<file path="src/rtl/ahb_lite_master_port_if.sv">
// AHB-Lite bus signals between the master port and a slave or fabric.
interface ahb_lite_master_port_if;
    logic        HSEL;
    logic        HWRITE;
    logic [1:0]  HTRANS;
    logic [2:0]  HSIZE;
    logic [31:0] HADDR;
    logic [31:0] HWDATA;
    logic [31:0] HRDATA;
    logic        HREADY;
    logic        HRESP;

    modport master (
        output HSEL, HWRITE, HTRANS, HSIZE, HADDR, HWDATA,
        input  HRDATA, HREADY, HRESP
    );

    modport slave (
        input  HSEL, HWRITE, HTRANS, HSIZE, HADDR, HWDATA,
        output HRDATA, HREADY, HRESP
    );
endinterface

</file>
<file path="src/rtl/ahb_lite_master_port.sv">
// AHB-Lite single-beat master: turns local read/write requests into pipelined
// NONSEQ transfers, absorbs wait states and two-cycle error responses, and
// returns right-justified read data with an error flag.
// Optional macro AHB_MASTER_TIMEOUT_EN: aborts a data phase stuck with
// HREADY low for TIMEOUT_CYCLES consecutive cycles.
module ahb_lite_master_port #(
    parameter int unsigned TIMEOUT_CYCLES = 255
) (
    input  logic                   HCLK,
    input  logic                   HRESETn,
    input  logic                   req_valid,
    output logic                   req_ready,
    input  logic                   req_write,
    input  logic [1:0]             req_size,
    input  logic [31:0]            req_addr,
    input  logic [31:0]            req_wdata,
    output logic                   rsp_valid,
    output logic [31:0]            rsp_rdata,
    output logic                   rsp_error,
    ahb_lite_master_port_if.master bus
);

    localparam logic [1:0] HTRANS_IDLE   = 2'b00;
    localparam logic [1:0] HTRANS_NONSEQ = 2'b10;

    typedef enum logic [1:0] {
        ST_RUN,     // normal pipelined operation
        ST_ERR,     // second error cycle: waiting for HREADY to close the failing beat
        ST_CANCEL,  // reporting the cancelled address-stage request
        ST_DRAIN    // one quiet cycle after the last error response
    } state_t;

    typedef struct packed {
        logic       valid;
        logic       write;
        logic [1:0] size;
        logic [1:0] lane;
    } d_stage_t;

    // Lane shift in bits for a given size and byte offset
    function automatic logic [4:0] f_shamt(input logic [1:0] size, input logic [1:0] lane);
        case (size)
            2'd0:    return {lane, 3'b000};
            2'd1:    return {lane[1], 4'b0000};
            default: return 5'd0;
        endcase
    endfunction

    // Keep only the bytes belonging to the transfer size
    function automatic logic [31:0] f_mask(input logic [31:0] d, input logic [1:0] size);
        case (size)
            2'd0:    return {24'd0, d[7:0]};
            2'd1:    return {16'd0, d[15:0]};
            default: return d;
        endcase
    endfunction

    state_t      r_state;
    d_stage_t    r_d;
    logic        r_a_valid;
    logic [31:0] r_a_wdata;
    logic [1:0]  r_htrans;
    logic [31:0] r_haddr;
    logic        r_hwrite;
    logic [1:0]  r_hsize;
    logic [31:0] r_hwdata;
    logic        r_rsp_valid;
    logic        r_rsp_error;
    logic [31:0] r_rsp_rdata;

    logic [1:0]  w_size_eff;
    logic [31:0] w_addr_al;
    logic [31:0] w_wdata_lane;
    logic [31:0] w_rdata;
    logic        w_err_start;
    logic        w_timeout;
    logic        w_accept;

    // Request decode: size 3 behaves as word, address aligned to size
    assign w_size_eff   = (req_size == 2'd3) ? 2'd2 : req_size;
    assign w_addr_al    = (w_size_eff == 2'd0) ? req_addr :
                          (w_size_eff == 2'd1) ? {req_addr[31:1], 1'b0} :
                                                 {req_addr[31:2], 2'b00};
    assign w_wdata_lane = f_mask(req_wdata, w_size_eff) << f_shamt(w_size_eff, req_addr[1:0]);
    assign w_rdata      = f_mask(bus.HRDATA >> f_shamt(r_d.size, r_d.lane), r_d.size);

    // First error cycle seen on the data phase
    assign w_err_start  = (r_state == ST_RUN) && r_d.valid && !bus.HREADY && bus.HRESP;

    // Ready blocks new work while an error or timeout abort is in flight
    assign req_ready    = (r_state == ST_RUN) && (!r_a_valid || bus.HREADY) && !w_err_start && !w_timeout;
    assign w_accept     = req_valid && req_ready;

`ifdef AHB_MASTER_TIMEOUT_EN
    localparam int unsigned TO_W = (TIMEOUT_CYCLES > 1) ? $clog2(TIMEOUT_CYCLES) : 1;

    logic [TO_W-1:0] r_to_cnt;
    logic            w_stall;

    assign w_stall   = (r_state == ST_RUN) && r_d.valid && !bus.HREADY && !bus.HRESP;
    assign w_timeout = w_stall && (r_to_cnt == TO_W'(TIMEOUT_CYCLES - 1));

    // Count consecutive stalled data-phase cycles
    always_ff @(posedge HCLK or negedge HRESETn) begin
        if (!HRESETn) begin
            r_to_cnt <= '0;
        end else if (w_stall && !w_timeout) begin
            r_to_cnt <= r_to_cnt + TO_W'(1);
        end else begin
            r_to_cnt <= '0;
        end
    end
`else
    logic w_unused_timeout;

    assign w_timeout        = 1'b0;
    assign w_unused_timeout = ^TIMEOUT_CYCLES;
`endif

    // Pipeline, bus-control and response state
    always_ff @(posedge HCLK or negedge HRESETn) begin
        if (!HRESETn) begin
            r_state     <= ST_RUN;
            r_d         <= '0;
            r_a_valid   <= 1'b0;
            r_a_wdata   <= '0;
            r_htrans    <= HTRANS_IDLE;
            r_haddr     <= '0;
            r_hwrite    <= 1'b0;
            r_hsize     <= '0;
            r_hwdata    <= '0;
            r_rsp_valid <= 1'b0;
            r_rsp_error <= 1'b0;
            r_rsp_rdata <= '0;
        end else begin
            r_rsp_valid <= 1'b0;
            r_rsp_error <= 1'b0;
            r_rsp_rdata <= '0;

            case (r_state)
                ST_RUN: begin
                    if (w_err_start) begin
                        r_htrans <= HTRANS_IDLE;
                        r_state  <= ST_ERR;
                    end else if (w_timeout) begin
                        r_rsp_valid <= 1'b1;
                        r_rsp_error <= 1'b1;
                        r_d.valid   <= 1'b0;
                        r_htrans    <= HTRANS_IDLE;
                        r_state     <= r_a_valid ? ST_CANCEL : ST_DRAIN;
                    end else begin
                        if (bus.HREADY) begin
                            if (r_d.valid) begin
                                r_rsp_valid <= 1'b1;
                                r_rsp_error <= bus.HRESP;
                                r_rsp_rdata <= (bus.HRESP || r_d.write) ? 32'd0 : w_rdata;
                            end
                            r_d <= '{valid: r_a_valid, write: r_hwrite,
                                     size: r_hsize, lane: r_haddr[1:0]};
                            if (r_a_valid) begin
                                r_hwdata <= r_a_wdata;
                            end
                        end
                        if (w_accept) begin
                            r_a_valid <= 1'b1;
                            r_a_wdata <= w_wdata_lane;
                            r_htrans  <= HTRANS_NONSEQ;
                            r_haddr   <= w_addr_al;
                            r_hwrite  <= req_write;
                            r_hsize   <= w_size_eff;
                        end else if (bus.HREADY) begin
                            r_a_valid <= 1'b0;
                            r_htrans  <= HTRANS_IDLE;
                        end
                    end
                end
                ST_ERR: begin
                    if (bus.HREADY) begin
                        r_rsp_valid <= 1'b1;
                        r_rsp_error <= 1'b1;
                        r_d.valid   <= 1'b0;
                        r_state     <= r_a_valid ? ST_CANCEL : ST_DRAIN;
                    end
                end
                ST_CANCEL: begin
                    r_rsp_valid <= 1'b1;
                    r_rsp_error <= 1'b1;
                    r_a_valid   <= 1'b0;
                    r_state     <= ST_DRAIN;
                end
                default: begin
                    r_state <= ST_RUN;
                end
            endcase
        end
    end

    assign bus.HTRANS = r_htrans;
    assign bus.HSEL   = r_htrans[1];
    assign bus.HADDR  = r_haddr;
    assign bus.HWRITE = r_hwrite;
    assign bus.HSIZE  = {1'b0, r_hsize};
    assign bus.HWDATA = r_hwdata;
    assign rsp_valid  = r_rsp_valid;
    assign rsp_error  = r_rsp_error;
    assign rsp_rdata  = r_rsp_rdata;

endmodule
</file>
<file path="src/flat_wrapper.sv">
// flat-port wrapper written by rule: the top's interface ports become plain ports
module ahb_lite_master_port_flat 
#(
    parameter int unsigned TIMEOUT_CYCLES = 255
)
  (HCLK, HRESETn, req_valid, req_ready, req_write, req_size, req_addr, req_wdata, rsp_valid, rsp_rdata, rsp_error, bus_HSEL, bus_HWRITE, bus_HTRANS, bus_HSIZE, bus_HADDR, bus_HWDATA, bus_HRDATA, bus_HREADY, bus_HRESP);
  ahb_lite_master_port_if bus_i ();
  input  logic HCLK;
  input  logic HRESETn;
  input  logic req_valid;
  output logic req_ready;
  input  logic req_write;
  input  logic [1:0] req_size;
  input  logic [31:0] req_addr;
  input  logic [31:0] req_wdata;
  output logic rsp_valid;
  output logic [31:0] rsp_rdata;
  output logic rsp_error;
  output wire logic [$bits(bus_i.HSEL)-1:0] bus_HSEL;
  output wire logic [$bits(bus_i.HWRITE)-1:0] bus_HWRITE;
  output wire logic [$bits(bus_i.HTRANS)-1:0] bus_HTRANS;
  output wire logic [$bits(bus_i.HSIZE)-1:0] bus_HSIZE;
  output wire logic [$bits(bus_i.HADDR)-1:0] bus_HADDR;
  output wire logic [$bits(bus_i.HWDATA)-1:0] bus_HWDATA;
  input wire logic [$bits(bus_i.HRDATA)-1:0] bus_HRDATA;
  input wire logic [$bits(bus_i.HREADY)-1:0] bus_HREADY;
  input wire logic [$bits(bus_i.HRESP)-1:0] bus_HRESP;
  assign bus_HSEL = bus_i.HSEL;
  assign bus_HWRITE = bus_i.HWRITE;
  assign bus_HTRANS = bus_i.HTRANS;
  assign bus_HSIZE = bus_i.HSIZE;
  assign bus_HADDR = bus_i.HADDR;
  assign bus_HWDATA = bus_i.HWDATA;
  assign bus_i.HRDATA = bus_HRDATA;
  assign bus_i.HREADY = bus_HREADY;
  assign bus_i.HRESP = bus_HRESP;
  ahb_lite_master_port #(.TIMEOUT_CYCLES(TIMEOUT_CYCLES)) u_core (.HCLK(HCLK), .HRESETn(HRESETn), .req_valid(req_valid), .req_ready(req_ready), .req_write(req_write), .req_size(req_size), .req_addr(req_addr), .req_wdata(req_wdata), .rsp_valid(rsp_valid), .rsp_rdata(rsp_rdata), .rsp_error(rsp_error), .bus(bus_i));
endmodule
</file>
<file path="config.mk">
export PLATFORM = ihp-sg13g2
export DESIGN_NAME = ahb_lite_master_port_flat
export DESIGN_NICKNAME = d
export VERILOG_FILES = /design/src/rtl/ahb_lite_master_port_if.sv /design/src/rtl/ahb_lite_master_port.sv /design/src/flat_wrapper.sv
export SDC_FILE = /design/constraint.sdc
export NUM_CORES = 1
export LEC_CHECK = 0
export BUFFER_PORTS_ARGS = -buffer_cell sg13g2_buf_2
export CAP_MARGIN = 20
export CELL_PAD_IN_SITES_DETAIL_PLACEMENT = 0
export CELL_PAD_IN_SITES_GLOBAL_PLACEMENT = 1
export CORE_AREA = 18 18 184 187
export DETAILED_ROUTE_END_ITERATION = 10
export DIE_AREA = 0 0 202 205
export GPL_TIMING_DRIVEN = 0
export PLACE_DENSITY_LB_ADDON = 0.1
export SKIP_CTS_REPAIR_TIMING = 1
export SLEW_MARGIN = 30
export SYNTH_ARGS = -nofsm -noshare
export SYNTH_HDL_FRONTEND = slang
export SYNTH_SLANG_ARGS = --single-unit
</file>
<file path="constraint.sdc">
create_clock -name HCLK -period 1.6 [get_ports HCLK]
set_clock_uncertainty 0.15 [all_clocks]
set_input_delay 0.08 -clock HCLK [delete_from_list [all_inputs] [get_ports HCLK]]
set_output_delay 0.08 -clock HCLK [all_outputs]
set_load 0.05 [all_outputs]
</file>
==> key figures, run 1 <==
Finish
  • Util after Layout: 0.619
  • Ratio of cells with drive above 1 in the final layout: 0.294
  • Finished Cell Area: 17100 sq um
  • Area grow syn2layout: 49.4%
  • Diode count: 0
  • Final Non-Filler Cells: 969
  • Fillers: 1308
  • NumNets Final: 1060

Floorplanning
  • Total I/O pin count: 210
  • Tap Cells: 0
  • Die H: 205 um
  • Standard-cell row count: 44
  • Die Wd: 202 um
  • Initial Util: 0.414
  • Die Area: 41400 sq um
  • Core area: 27500 sq um

Detailed routing
  • Metal4 routed WL: 641 um
  • DRC errors left: 0
  • Metal2 wire length: 15400 um
  • Antenna-violating nets left: 0
  • Final wirelength: 30300 um
  • Wire length on Metal3: 14200 um
  • Per-cell routed wire length: 31.2 um
  • 1st-pass router iterations: 4
  • Vias per cell: 5.71
  • Drt initial violations: 239
  • DR vias: 5529

CTS
  • Clk slew on worst S/H paths: 0.03 ns
  • Root Driver: buf_8
  • CTS H-tree depth: 5
  • Clock Tree Buf Depth: 3
  • TritonCTS clock tree: done
  • Num Clock Sinks: 143
  • Total CTS buffers: 49
  • Worst-Skew Late Latency: 0.37 ns

Synth
  • Synth cell types: 28
  • Synth area leaders: dfrbpq_1 (61%), mux2_1 (15%), o21ai_1 (5.2%)
  • Total number of yosys warnings: 1
  • Syn_area_per_cell: 21.3 sq um
  • Post-synth top cells: dfrbpq_1 (143), mux2_1 (92), o21ai_1 (66)
  • Main synth FF type: dfrbpq_1
  • Seq/Total Area, Yosys: 0.614
  • Post-synth top area cell: dfrbpq_1
  • Proportion of netlist area held by the largest area contributor: 0.614
  • Synthesized area: 11400 sq um
  • Count leader, synth: dfrbpq_1
  • Seq cells post-synth: 143
  • Cell count after synthesis: 535

Placement
  • Gpl congestion: 0.587
  • Dpl cell area: 13700 sq um
  • Dpl hpwl: 22300 um
  • Inst Count DP: 795
  • Pre-CTS setup slack: -0.198 ns
  • Port bufs: 206

Power and ir drop
  • Clock power share: 0.273
  • Switching power: 4.38 mW
  • Seq pwr share: 0.448
  • Comb pwr share: 0.279
  • Pleak: 824 nW
  • Total chip power: 15.7 mW
  • Maximum vdd ir drop: 9440 uV
  • Sw Ratio: 0.278
  • Pint: 11.4 mW
  • PwrDens: 923 nW/um^2

Global route
  • Total track usage: 0.0913
  • First-pass GRT wire length: 41800 um
  • GRT Residual Overflow: 0
  • Pin count of the biggest net entering global routing: 17
  • Number of global-route vias before repair: 5606
  • Initial antenna violation count: 0

Timing
  • Max Clk Rate: 0.652 GHz
  • Final Worst Setup Slack: 0.0665 ns
  • Period utilisation layout: 0.958
  • Max Slew Vio Count: 0
  • Slew headroom: 0.890
  • Least-Margin Pin Slew: 0.275 ns
  • TNS Setup: 0 ns
  • Final hold slack: -0.0119 ns
  • Max-fanout violation count: 1
  • Final setup fails: 0
  • Minimum clock period: 1.53 ns
  • Hold Violations, Final: 2

Run status
  • Status: finished, violations left
  • Failing checks: negative hold slack, max-fanout violations

Critical path
  • Worst path most repeated cell: buf_4
  • Max FO, Critical Path: 8
  • Max incr delay on CP: 0.25 ns
  • Crit-path cells: nand3b_1 > nand4_1 > buf_4 > buf_4 > buf_1 > mux2_1
  • CP endpoint kind: flop
  • CP arrival: 1.63 ns
  • WS Path Type: reg -> reg
  • Req. time, crit path: 1.69 ns
  • Worst setup SP type: flop
  • Crit path max-delay family: buffers and inverters
  • Slowest stage cell, crit path: buf_1
  • Worst Path Buf+Inv: 3

Min path
  • Hold Path Class: in -> reg

Run
  • Max Cap Viol: 0
-- worst paths after layout --
| path | depth (start not counted) | slack, ns | to | from |
|---|---|---|---|---|
| worst max register to register | 6 | 0.07 | u_core.bus.HADDR[25] | u_core.r_d[5] |
| worst max-delay path | 6 | 0.07 | u_core.bus.HADDR[25] | u_core.r_d[5] |
| min in group asynchronous | 3 | 0.32 | u_core.r_a_wdata[31] | HRESETn |
| worst min-delay path | 5 | -0.01 | u_core.r_a_wdata[1] | req_valid |
| worst min register to register | 2 | 0.13 | u_core.r_a_wdata[18] | u_core.r_a_wdata[18] |
| max in group asynchronous | 5 | 0.43 | u_core.bus.HWDATA[25] | HRESETn |
-- kinds of logic (layout without fill, tap and decap cells) --
| family | Yosys count | count (layout) | synth area share |
|---|---|---|---|
| buffers and inverters | 76 | 509 | 0.0571 |
| and+or+nand+nor | 124 | 124 | 0.0963 |
| DFF | 143 | 143 | 0.614 |
| other | 1 | 2 | 0.000636 |
| muxes | 92 | 92 | 0.146 |
| AOI/OAI and AO/OA | 99 | 99 | 0.0861 |
-- area by class of cell --
cell class,instances,area [sq um],area share
Buffer,42,466,0.0273
Clock buffer,49,1500,0.0882
Clock inverter,15,81.6,0.00479
Inverter,34,185,0.0109
Multi-Input combinational cell,315,3750,0.220
Sequential cell,143,7010,0.411
Tie cell,2,14.5,0.000851
Timing Repair Buffer,369,4040,0.237
-- cell usage in the layout, fill, tap and decap left out, drive strengths merged --
master	Yosys	routed
a221oi	9	9
dlygate4sd3	0	108
buf	42	352
a22oi	18	18
dfrbpq	143	143
nor3	1	1
a21oi	5	5
and4	1	1
nor2	13	13
and2	18	18
nand3b	2	2
a21o	1	1
nand3	15	15
o21ai	66	66
mux2	92	92
or2	6	6
nand2	34	34
tielo	1	2
inv	34	49
nor2b	13	13
nand2b	13	13
and3	6	6
nand4	2	2
-- routing by layer --
layer,GRT usage,part of all wire
Metal2,0.209,0.51
Metal3,0.160,0.47
Metal4,0.000543,0.021
Metal5,0,0.00033
-- worst register-to-register path, stage delays in order (launching register included) --
cell	delay (ns)
dfrbpq_1	0.24
nand3b_1	0.18
nand4_1	0.09
buf_4	0.14
buf_4	0.13
buf_1	0.25
mux2_1	0.24
-- flip-flops by register name (all words and copies together) (netlist names) --
name	flops
u_core.bus.HADDR	32
u_core.bus.HTRANS	1
u_core.bus.HWDATA	32
u_core.bus.HWRITE	1
u_core.r_a_valid	1
u_core.r_a_wdata	32
u_core.r_d	6
u_core.r_hsize	2
u_core.r_state	2
u_core.rsp_error	1
u_core.rsp_rdata	32
u_core.rsp_valid	1
-- power by group through the flow --
stage          clock network (mW)  registers [mW]  logic [mW]
2_1_floorplan                   0            8.32        1.56
3_3_place_gp                    0            7.09        4.08
3_5_place_dp                    0            7.09        4.20
4_1_cts                      4.32            7.06        4.22
5_1_grt                      4.52            7.16        4.67
6_report                     4.29            7.05        4.40
(Power assumes the default switching activity.)
==> run 2, diff against run 1 <==
RECOVER_POWER = 50   (was not set)
==> key figures, run 2 (synthesized netlist as in run 1, its figures left out) <==
Run status
  • Status: finished, violations left (unchanged)
  • Failing checks: negative hold slack, max-fanout violations (unchanged)

Global route
  • GRT Residual Overflow: 0 (unchanged)
  • Total track usage: 0.0913 (unchanged)
  • Initial antenna violation count: 0 (unchanged)
  • Number of global-route vias before repair: 5606 (unchanged)
  • First-pass GRT wire length: 41800 um (unchanged)
  • Pin count of the biggest net entering global routing: 17 (unchanged)

Floorplanning
  • Total I/O pin count: 210 (unchanged)
  • Standard-cell row count: 44 (unchanged)
  • Die Wd: 202 um (unchanged)
  • Initial Util: 0.414 (unchanged)
  • Die Area: 41400 sq um (unchanged)
  • Die H: 205 um (unchanged)
  • Core area: 27500 sq um (unchanged)
  • Tap Cells: 0 (unchanged)

Placement
  • Dpl hpwl: 22300 um (unchanged)
  • Gpl congestion: 0.587 (unchanged)
  • Port bufs: 206 (unchanged)
  • Dpl cell area: 13700 sq um (unchanged)

Timing
  • Final setup fails: 0 (unchanged)
  • Slew headroom: 0.890 (about the same)
  • Least-Margin Pin Slew: 0.276 ns (was 0.275 ns)
  • Max Slew Vio Count: 0 (unchanged)
  • Max-fanout violation count: 1 (unchanged)
  • Minimum clock period: 1.53 ns (about the same)
  • Period utilisation layout: 0.958 (about the same)
  • Final hold slack: -0.0125 ns (was -0.0119 ns)
  • Hold Violations, Final: 2 (unchanged)
  • Max Clk Rate: 0.653 GHz (was 0.652 GHz)

CTS
  • Num Clock Sinks: 143 (unchanged)
  • Worst-Skew Late Latency: 0.37 ns (about the same)
  • Total CTS buffers: 49 (unchanged)
  • CTS H-tree depth: 5 (unchanged)
  • Root Driver: buf_8 (unchanged)
  • Clock Tree Buf Depth: 3 (unchanged)
  • Clk slew on worst S/H paths: 0.03 ns (about the same)
  • TritonCTS clock tree: done (unchanged)

Run
  • Max Cap Viol: 0 (unchanged)

Detailed routing
  • 1st-pass router iterations: 4 (unchanged)
  • Antenna-violating nets left: 0 (unchanged)
  • Metal4 routed WL: 617 um (was 641 um)
  • DR vias: 5476 (was 5529)
  • DRC errors left: 0 (unchanged)
  • Per-cell routed wire length: 31.0 um (was 31.2 um)
  • Wire length on Metal3: 14100 um (was 14200 um)
  • Vias per cell: 5.65 (was 5.71)
  • Final wirelength: 30000 um (was 30300 um)
  • Drt initial violations: 237 (was 239)
  • Metal2 wire length: 15300 um (was 15400 um)

Min path
  • Hold Path Class: in -> reg (unchanged)

Finish
  • Most common cell after layout, fill and taps aside: buf_1 (was buf_2)
  • Ratio of cells with drive above 1 in the final layout: 0.186 (was 0.294)
  • Finished Cell Area: 16900 sq um (was 17100 sq um)
  • Most frequent cells in the layout: buf_1 (177), dfrbpq_1 (143), buf_2 (111) (was buf_2 (216), dfrbpq_1 (143), dlygate4sd3_1 (108))
  • Diode count: 0 (unchanged)
  • NumNets Final: 1060 (unchanged)
  • Util after Layout: 0.612 (was 0.619)
  • Area grow syn2layout: 47.7% (was 49.4%)

Power and ir drop
  • Pint: 11.2 mW (was 11.4 mW)
  • Maximum vdd ir drop: 16500 uV (was 9440 uV)
  • Comb pwr share: 0.271 (was 0.279)
  • Pleak: 823 nW (was 824 nW)
  • PwrDens: 921 nW/um^2 (was 923 nW/um^2)
  • Sw Ratio: 0.280 (was 0.278)
  • Seq pwr share: 0.453 (was 0.448)
  • Clock power share: 0.276 (was 0.273)
  • Switching power: 4.35 mW (was 4.38 mW)
  • Total chip power: 15.5 mW (was 15.7 mW)

Critical path
  • Req. time, crit path: 1.69 ns (about the same)
  • Worst setup SP type: flop (unchanged)
  • WS Path Type: reg -> reg (unchanged)
  • Max FO, Critical Path: 8 (unchanged)
  • CP arrival: 1.63 ns (about the same)
  • CP endpoint kind: flop (unchanged)
## run 2: cell types whose count changed in the layout (fill, tap and decap cells not counted)
cell / delta
buf_2: -105
buf_1: +105
## run 2: metal layers
layer,up-vias,GRT usage,share of wire
Metal5,-,0,0
Metal4,0,0.000543,0.021
Metal3,93,0.160,0.47
Metal2,2566,0.209,0.51
Metal1,2817,-,-
## run 2: worst paths after layout
kind	endpoint	depth (start not counted)	slack [ns]	start
worst min-delay path	u_core.r_a_wdata[1]	5	-0.01	req_valid
worst min register to register	u_core.r_a_wdata[18]	2	0.13	u_core.r_a_wdata[18]
worst max register to register	u_core.bus.HADDR[25]	6	0.07	u_core.r_d[5]
worst max-delay path	u_core.bus.HADDR[25]	6	0.07	u_core.r_d[5]
min in group asynchronous	u_core.r_a_wdata[31]	3	0.38	HRESETn
max in group asynchronous	u_core.bus.HWDATA[25]	5	0.38	HRESETn
## run 2: power by group through the flow
stage	sequential (mW)	clock [mW]	combinational, mW
detailed placement	7.09	0	4.20
floorplan	8.32	0	1.56
CTS	7.06	4.32	4.22
global route	7.14	4.52	4.48
finish	7.03	4.29	4.20
global placement	7.09	0	4.08
## run 2: worst max-delay path, stage by stage (launching register included)
cell,delay [ns]
dfrbpq_1,0.24
nand3b_1,0.18
nand4_1,0.09
buf_4,0.14
buf_4,0.12
buf_1,0.25
mux2_1,0.24
## run 2: final cells by class
class | instances | area (sq um)
buffer | 42 | 464
multi-input combinational | 315 | 3750
inverter | 34 | 185
clock inverter | 15 | 81.6
clock buffer | 49 | 1500
sequential | 143 | 7010
tie | 2 | 14.5
fill | 1352 | 10700
timing repair buffer | 369 | 3850
## run 2: through the flow
stage	std cells	worst slack, ns	setup TNS [ns]	hold slack (ns)
3_5_place_dp	795	-0.198	-1.49	0.0994
3_3_place_gp	742	-0.624	-79.77	0.0894
6_report	969	0.0679	0	-0.0125
5_1_grt	969	-0.0105	-0.0213	0.00289
4_1_cts	859	-0.146	-1.07	-0.301
2_1_floorplan	536	0.450	0	0.0165
==> run 3, diff against run 2 <==
ABC_AREA = 1   (was not set)
CAP_MARGIN = not set   (was 20)
CORE_AREA = 18 18 189 192   (was 18 18 184 187)
DIE_AREA = 0 0 207 210   (was 0 0 202 205)
==> key figures, run 3 <==
Run status
  • Status: finished, violations left (unchanged)
  • Failing checks: max-fanout violations (was negative hold slack, max-fanout violations)

Finish
  • Final Non-Filler Cells: 1138 (was 969)
  • Most frequent cells in the layout: nand2_1 (299), buf_1 (181), dfrbpq_1 (143) (was buf_1 (177), dfrbpq_1 (143), buf_2 (111))
  • Util after Layout: 0.593 (was 0.612)
  • NumNets Final: 1229 (was 1060)
  • Finished Cell Area: 17200 sq um (was 16900 sq um)
  • Most common cell after layout, fill and taps aside: nand2_1 (was buf_1)
  • Area grow syn2layout: 46.4% (was 47.7%)
  • Ratio of cells with drive above 1 in the final layout: 0.170 (was 0.186)
  • Diode count: 0 (unchanged)

Timing
  • Least-Margin Pin Slew: 0.258 ns (was 0.276 ns)
  • Max Clk Rate: 0.650 GHz (was 0.653 GHz)
  • Minimum clock period: 1.54 ns (was 1.53 ns)
  • Period utilisation layout: 0.961 (was 0.958)
  • Hold Violations, Final: 0 (was 2)
  • Final hold slack: 0.0153 ns (was -0.0125 ns)
  • Final Worst Setup Slack: 0.0624 ns (was 0.0679 ns)
  • Slew headroom: 0.897 (was 0.890)
  • Max Slew Vio Count: 0 (unchanged)
  • TNS Setup: 0 ns (unchanged)
  • Max-fanout violation count: 1 (unchanged)
  • Final setup fails: 0 (unchanged)

Detailed routing
  • Per-cell routed wire length: 27.2 um (was 31.0 um)
  • Metal2 wire length: 16200 um (was 15300 um)
  • Final wirelength: 31000 um (was 30000 um)
  • Antenna-violating nets left: 0 (unchanged)
  • Wire length on Metal3: 13600 um (was 14100 um)
  • DRC errors left: 0 (unchanged)
  • Metal4 routed WL: 1180 um (was 617 um)
  • DR vias: 6201 (was 5476)
  • 1st-pass router iterations: 4 (unchanged)
  • Vias per cell: 5.45 (was 5.65)
  • Drt initial violations: 310 (was 237)

Floorplanning
  • Tap Cells: 0 (unchanged)
  • Core area: 29000 sq um (was 27500 sq um)
  • Die Wd: 207 um (was 202 um)
  • Die Area: 43500 sq um (was 41400 sq um)
  • Initial Util: 0.405 (was 0.414)
  • Total I/O pin count: 210 (unchanged)
  • Standard-cell row count: 45 (was 44)
  • Die H: 210 um (was 205 um)

Synth
  • Main synth FF type: dfrbpq_1 (unchanged)
  • Simple-Gate Fraction of Synth Area: 0.267 (was 0.0963)
  • Count leader, synth: nand2_1 (was dfrbpq_1)
  • Largest family of logic cells by synthesized area: simple AND/OR/NAND/NOR gates (was multiplexers)
  • Seq cells post-synth: 143 (unchanged)
  • XOR/XNOR share of the synthesized area: 0 (unchanged)
  • Total number of yosys warnings: 1 (unchanged)
  • Multiplexer share of the synthesized area: 0.0556 (was 0.146)
  • Synthesized area: 11800 sq um (was 11400 sq um)
  • Synth cell types: 23 (was 28)
  • Proportion of netlist area held by the largest area contributor: 0.596 (was 0.614)
  • Compound-Gate Fraction of Synth Area: 0.0327 (was 0.0861)
  • Cell count after synthesis: 701 (was 535)
  • Post-synth top area cell: dfrbpq_1 (unchanged)
  • Syn_area_per_cell: 16.8 sq um (was 21.3 sq um)
  • Post-synth top cells: nand2_1 (298), dfrbpq_1 (143), mux2_1 (36) (was dfrbpq_1 (143), mux2_1 (92), o21ai_1 (66))
  • Seq/Total Area, Yosys: 0.596 (was 0.614)
  • Synth area leaders: dfrbpq_1 (60%), nand2_1 (18%), mux2_1 (5.6%) (was dfrbpq_1 (61%), mux2_1 (15%), o21ai_1 (5.2%))

Global route
  • First-pass GRT wire length: 44200 um (was 41800 um)
  • GRT Residual Overflow: 0 (unchanged)
  • Number of global-route vias before repair: 6127 (was 5606)
  • Total track usage: 0.0910 (was 0.0913)
  • Initial antenna violation count: 0 (unchanged)
  • Pin count of the biggest net entering global routing: 17 (unchanged)

Critical path
  • CP arrival: 1.64 ns (was 1.63 ns)
  • Worst Path Buf+Inv: 6 (was 3)
  • Worst path most repeated cell: nand2_1 (was buf_4)
  • Worst setup SP type: input pin (was flop)
  • Crit-path cells: dlygate4sd3_1 > buf_2 > nor2_1 > buf_2 > buf_1 > inv_1 > nand2_1 > a21oi_1 > dlygate4sd3_1 > nand2_1 > nand2_1 (was nand3b_1 > nand4_1 > buf_4 > buf_4 > buf_1 > mux2_1)
  • Req. time, crit path: 1.70 ns (was 1.69 ns)
  • WS Path Type: in -> reg (was reg -> reg)
  • Max incr delay on CP: 0.39 ns (was 0.25 ns)
  • Max FO, Critical Path: 8 (unchanged)
  • CP endpoint kind: flop (unchanged)
  • Crit path max-delay family: buffers and inverters (unchanged)
  • Slowest stage cell, crit path: dlygate4sd3_1 (was buf_1)

CTS
  • Clk slew on worst S/H paths: 0.03 ns (about the same)
  • Clock Tree Buf Depth: 3 (unchanged)
  • Root Driver: buf_8 (unchanged)
  • Worst-Skew Late Latency: 0.37 ns (about the same)
  • TritonCTS clock tree: done (unchanged)
  • Total CTS buffers: 49 (unchanged)
  • CTS H-tree depth: 5 (unchanged)
  • Num Clock Sinks: 143 (unchanged)

Power and ir drop
  • Total chip power: 15.1 mW (was 15.5 mW)
  • PwrDens: 877 nW/um^2 (was 921 nW/um^2)
  • Maximum vdd ir drop: 9280 uV (was 16500 uV)
  • Pleak: 864 nW (was 823 nW)

Placement
  • Port bufs: 205 (was 206)
  • Dpl cell area: 14000 sq um (was 13700 sq um)
  • Inst Count DP: 966 (was 795)
  • Gpl congestion: 0.545 (was 0.587)
  • Dpl hpwl: 23500 um (was 22300 um)
  • Pre-CTS setup slack: -0.153 ns (was -0.198 ns)

Min path
  • Hold Path Class: in -> reg (unchanged)

Run
  • Max Cap Viol: 0 (unchanged)
## run 3: changes by cell type after synthesis, moves of 7 or more
cell / before / now
nand2_1: 33 / 298
buf_4: 9 / 2
buf_2: 8 / 15
o21ai_1: 66 / 29
nor2_1: 12 / 24
nor3_1: 0 / 12
nand2b_1: 13 / 4
nand3_1: 15 / 33
a21oi_1: 5 / 12
and2_1: 18 / 0
a221oi_1: 9 / 0
mux2_1: 92 / 36
a22oi_1: 18 / 0
## run 3: area by class of cell
| cell class | instances | area, sq um |
|---|---|---|
| fillers | 1569 | 11800 |
| repair buffers | 372 | 3870 |
| inverters | 35 | 192 |
| multi-input cells | 481 | 4170 |
| tie cells | 2 | 14.5 |
| plain buffers | 41 | 365 |
| clock buffers | 49 | 1500 |
| flip-flops and latches | 143 | 7010 |
| clock inverters | 15 | 81.6 |
## run 3: path summary, 6_finish.rpt
kind / start / cells after the start / end / slack (ns)
max: req_size[0] / 11 / u_core.r_a_wdata[8] / 0.06
min: req_addr[0] / 7 / u_core.r_a_wdata[24] / 0.02
max reg2reg: u_core.r_d[3] / 9 / u_core.rsp_rdata[12] / 0.11
min reg2reg: u_core.r_a_wdata[12] / 2 / u_core.r_a_wdata[12] / 0.13
max in group asynchronous: HRESETn / 6 / u_core.r_a_wdata[31] / 0.14
min in group asynchronous: HRESETn / 3 / u_core.rsp_valid / 0.36
## run 3: layer usage
layer,vias to the layer above,track usage,part of all wire
Metal1,3183,-,-
Metal2,2874,0.218,0.52
Metal3,144,0.149,0.44
Metal4,0,0.00290,0.038
Metal5,-,0,0
## run 3: cells by family after synthesis
group / after synthesis
buffers and inverters: 76
AND/OR/NAND/NOR: 403
multiplexers: 36
other: 1
AO/OA/AOI/OAI: 42
flip-flops: 143
## run 3: power breakdown
part	internal [mW]	total [mW]	switching, mW
combinational	1.27	3.83	2.56
sequential	6.53	6.95	0.418
clock	2.99	4.31	1.32
## run 3: worst register-to-register path, stage delays in order (launching register included)
cell and delay (ns):
dfrbpq_1 0.20, nor2_1 0.14, nand2_1 0.07, buf_2 0.12, inv_1 0.15, buf_2 0.14
buf_2 0.14, nor2_1 0.07, o21ai_1 0.12, nor2b_1 0.06
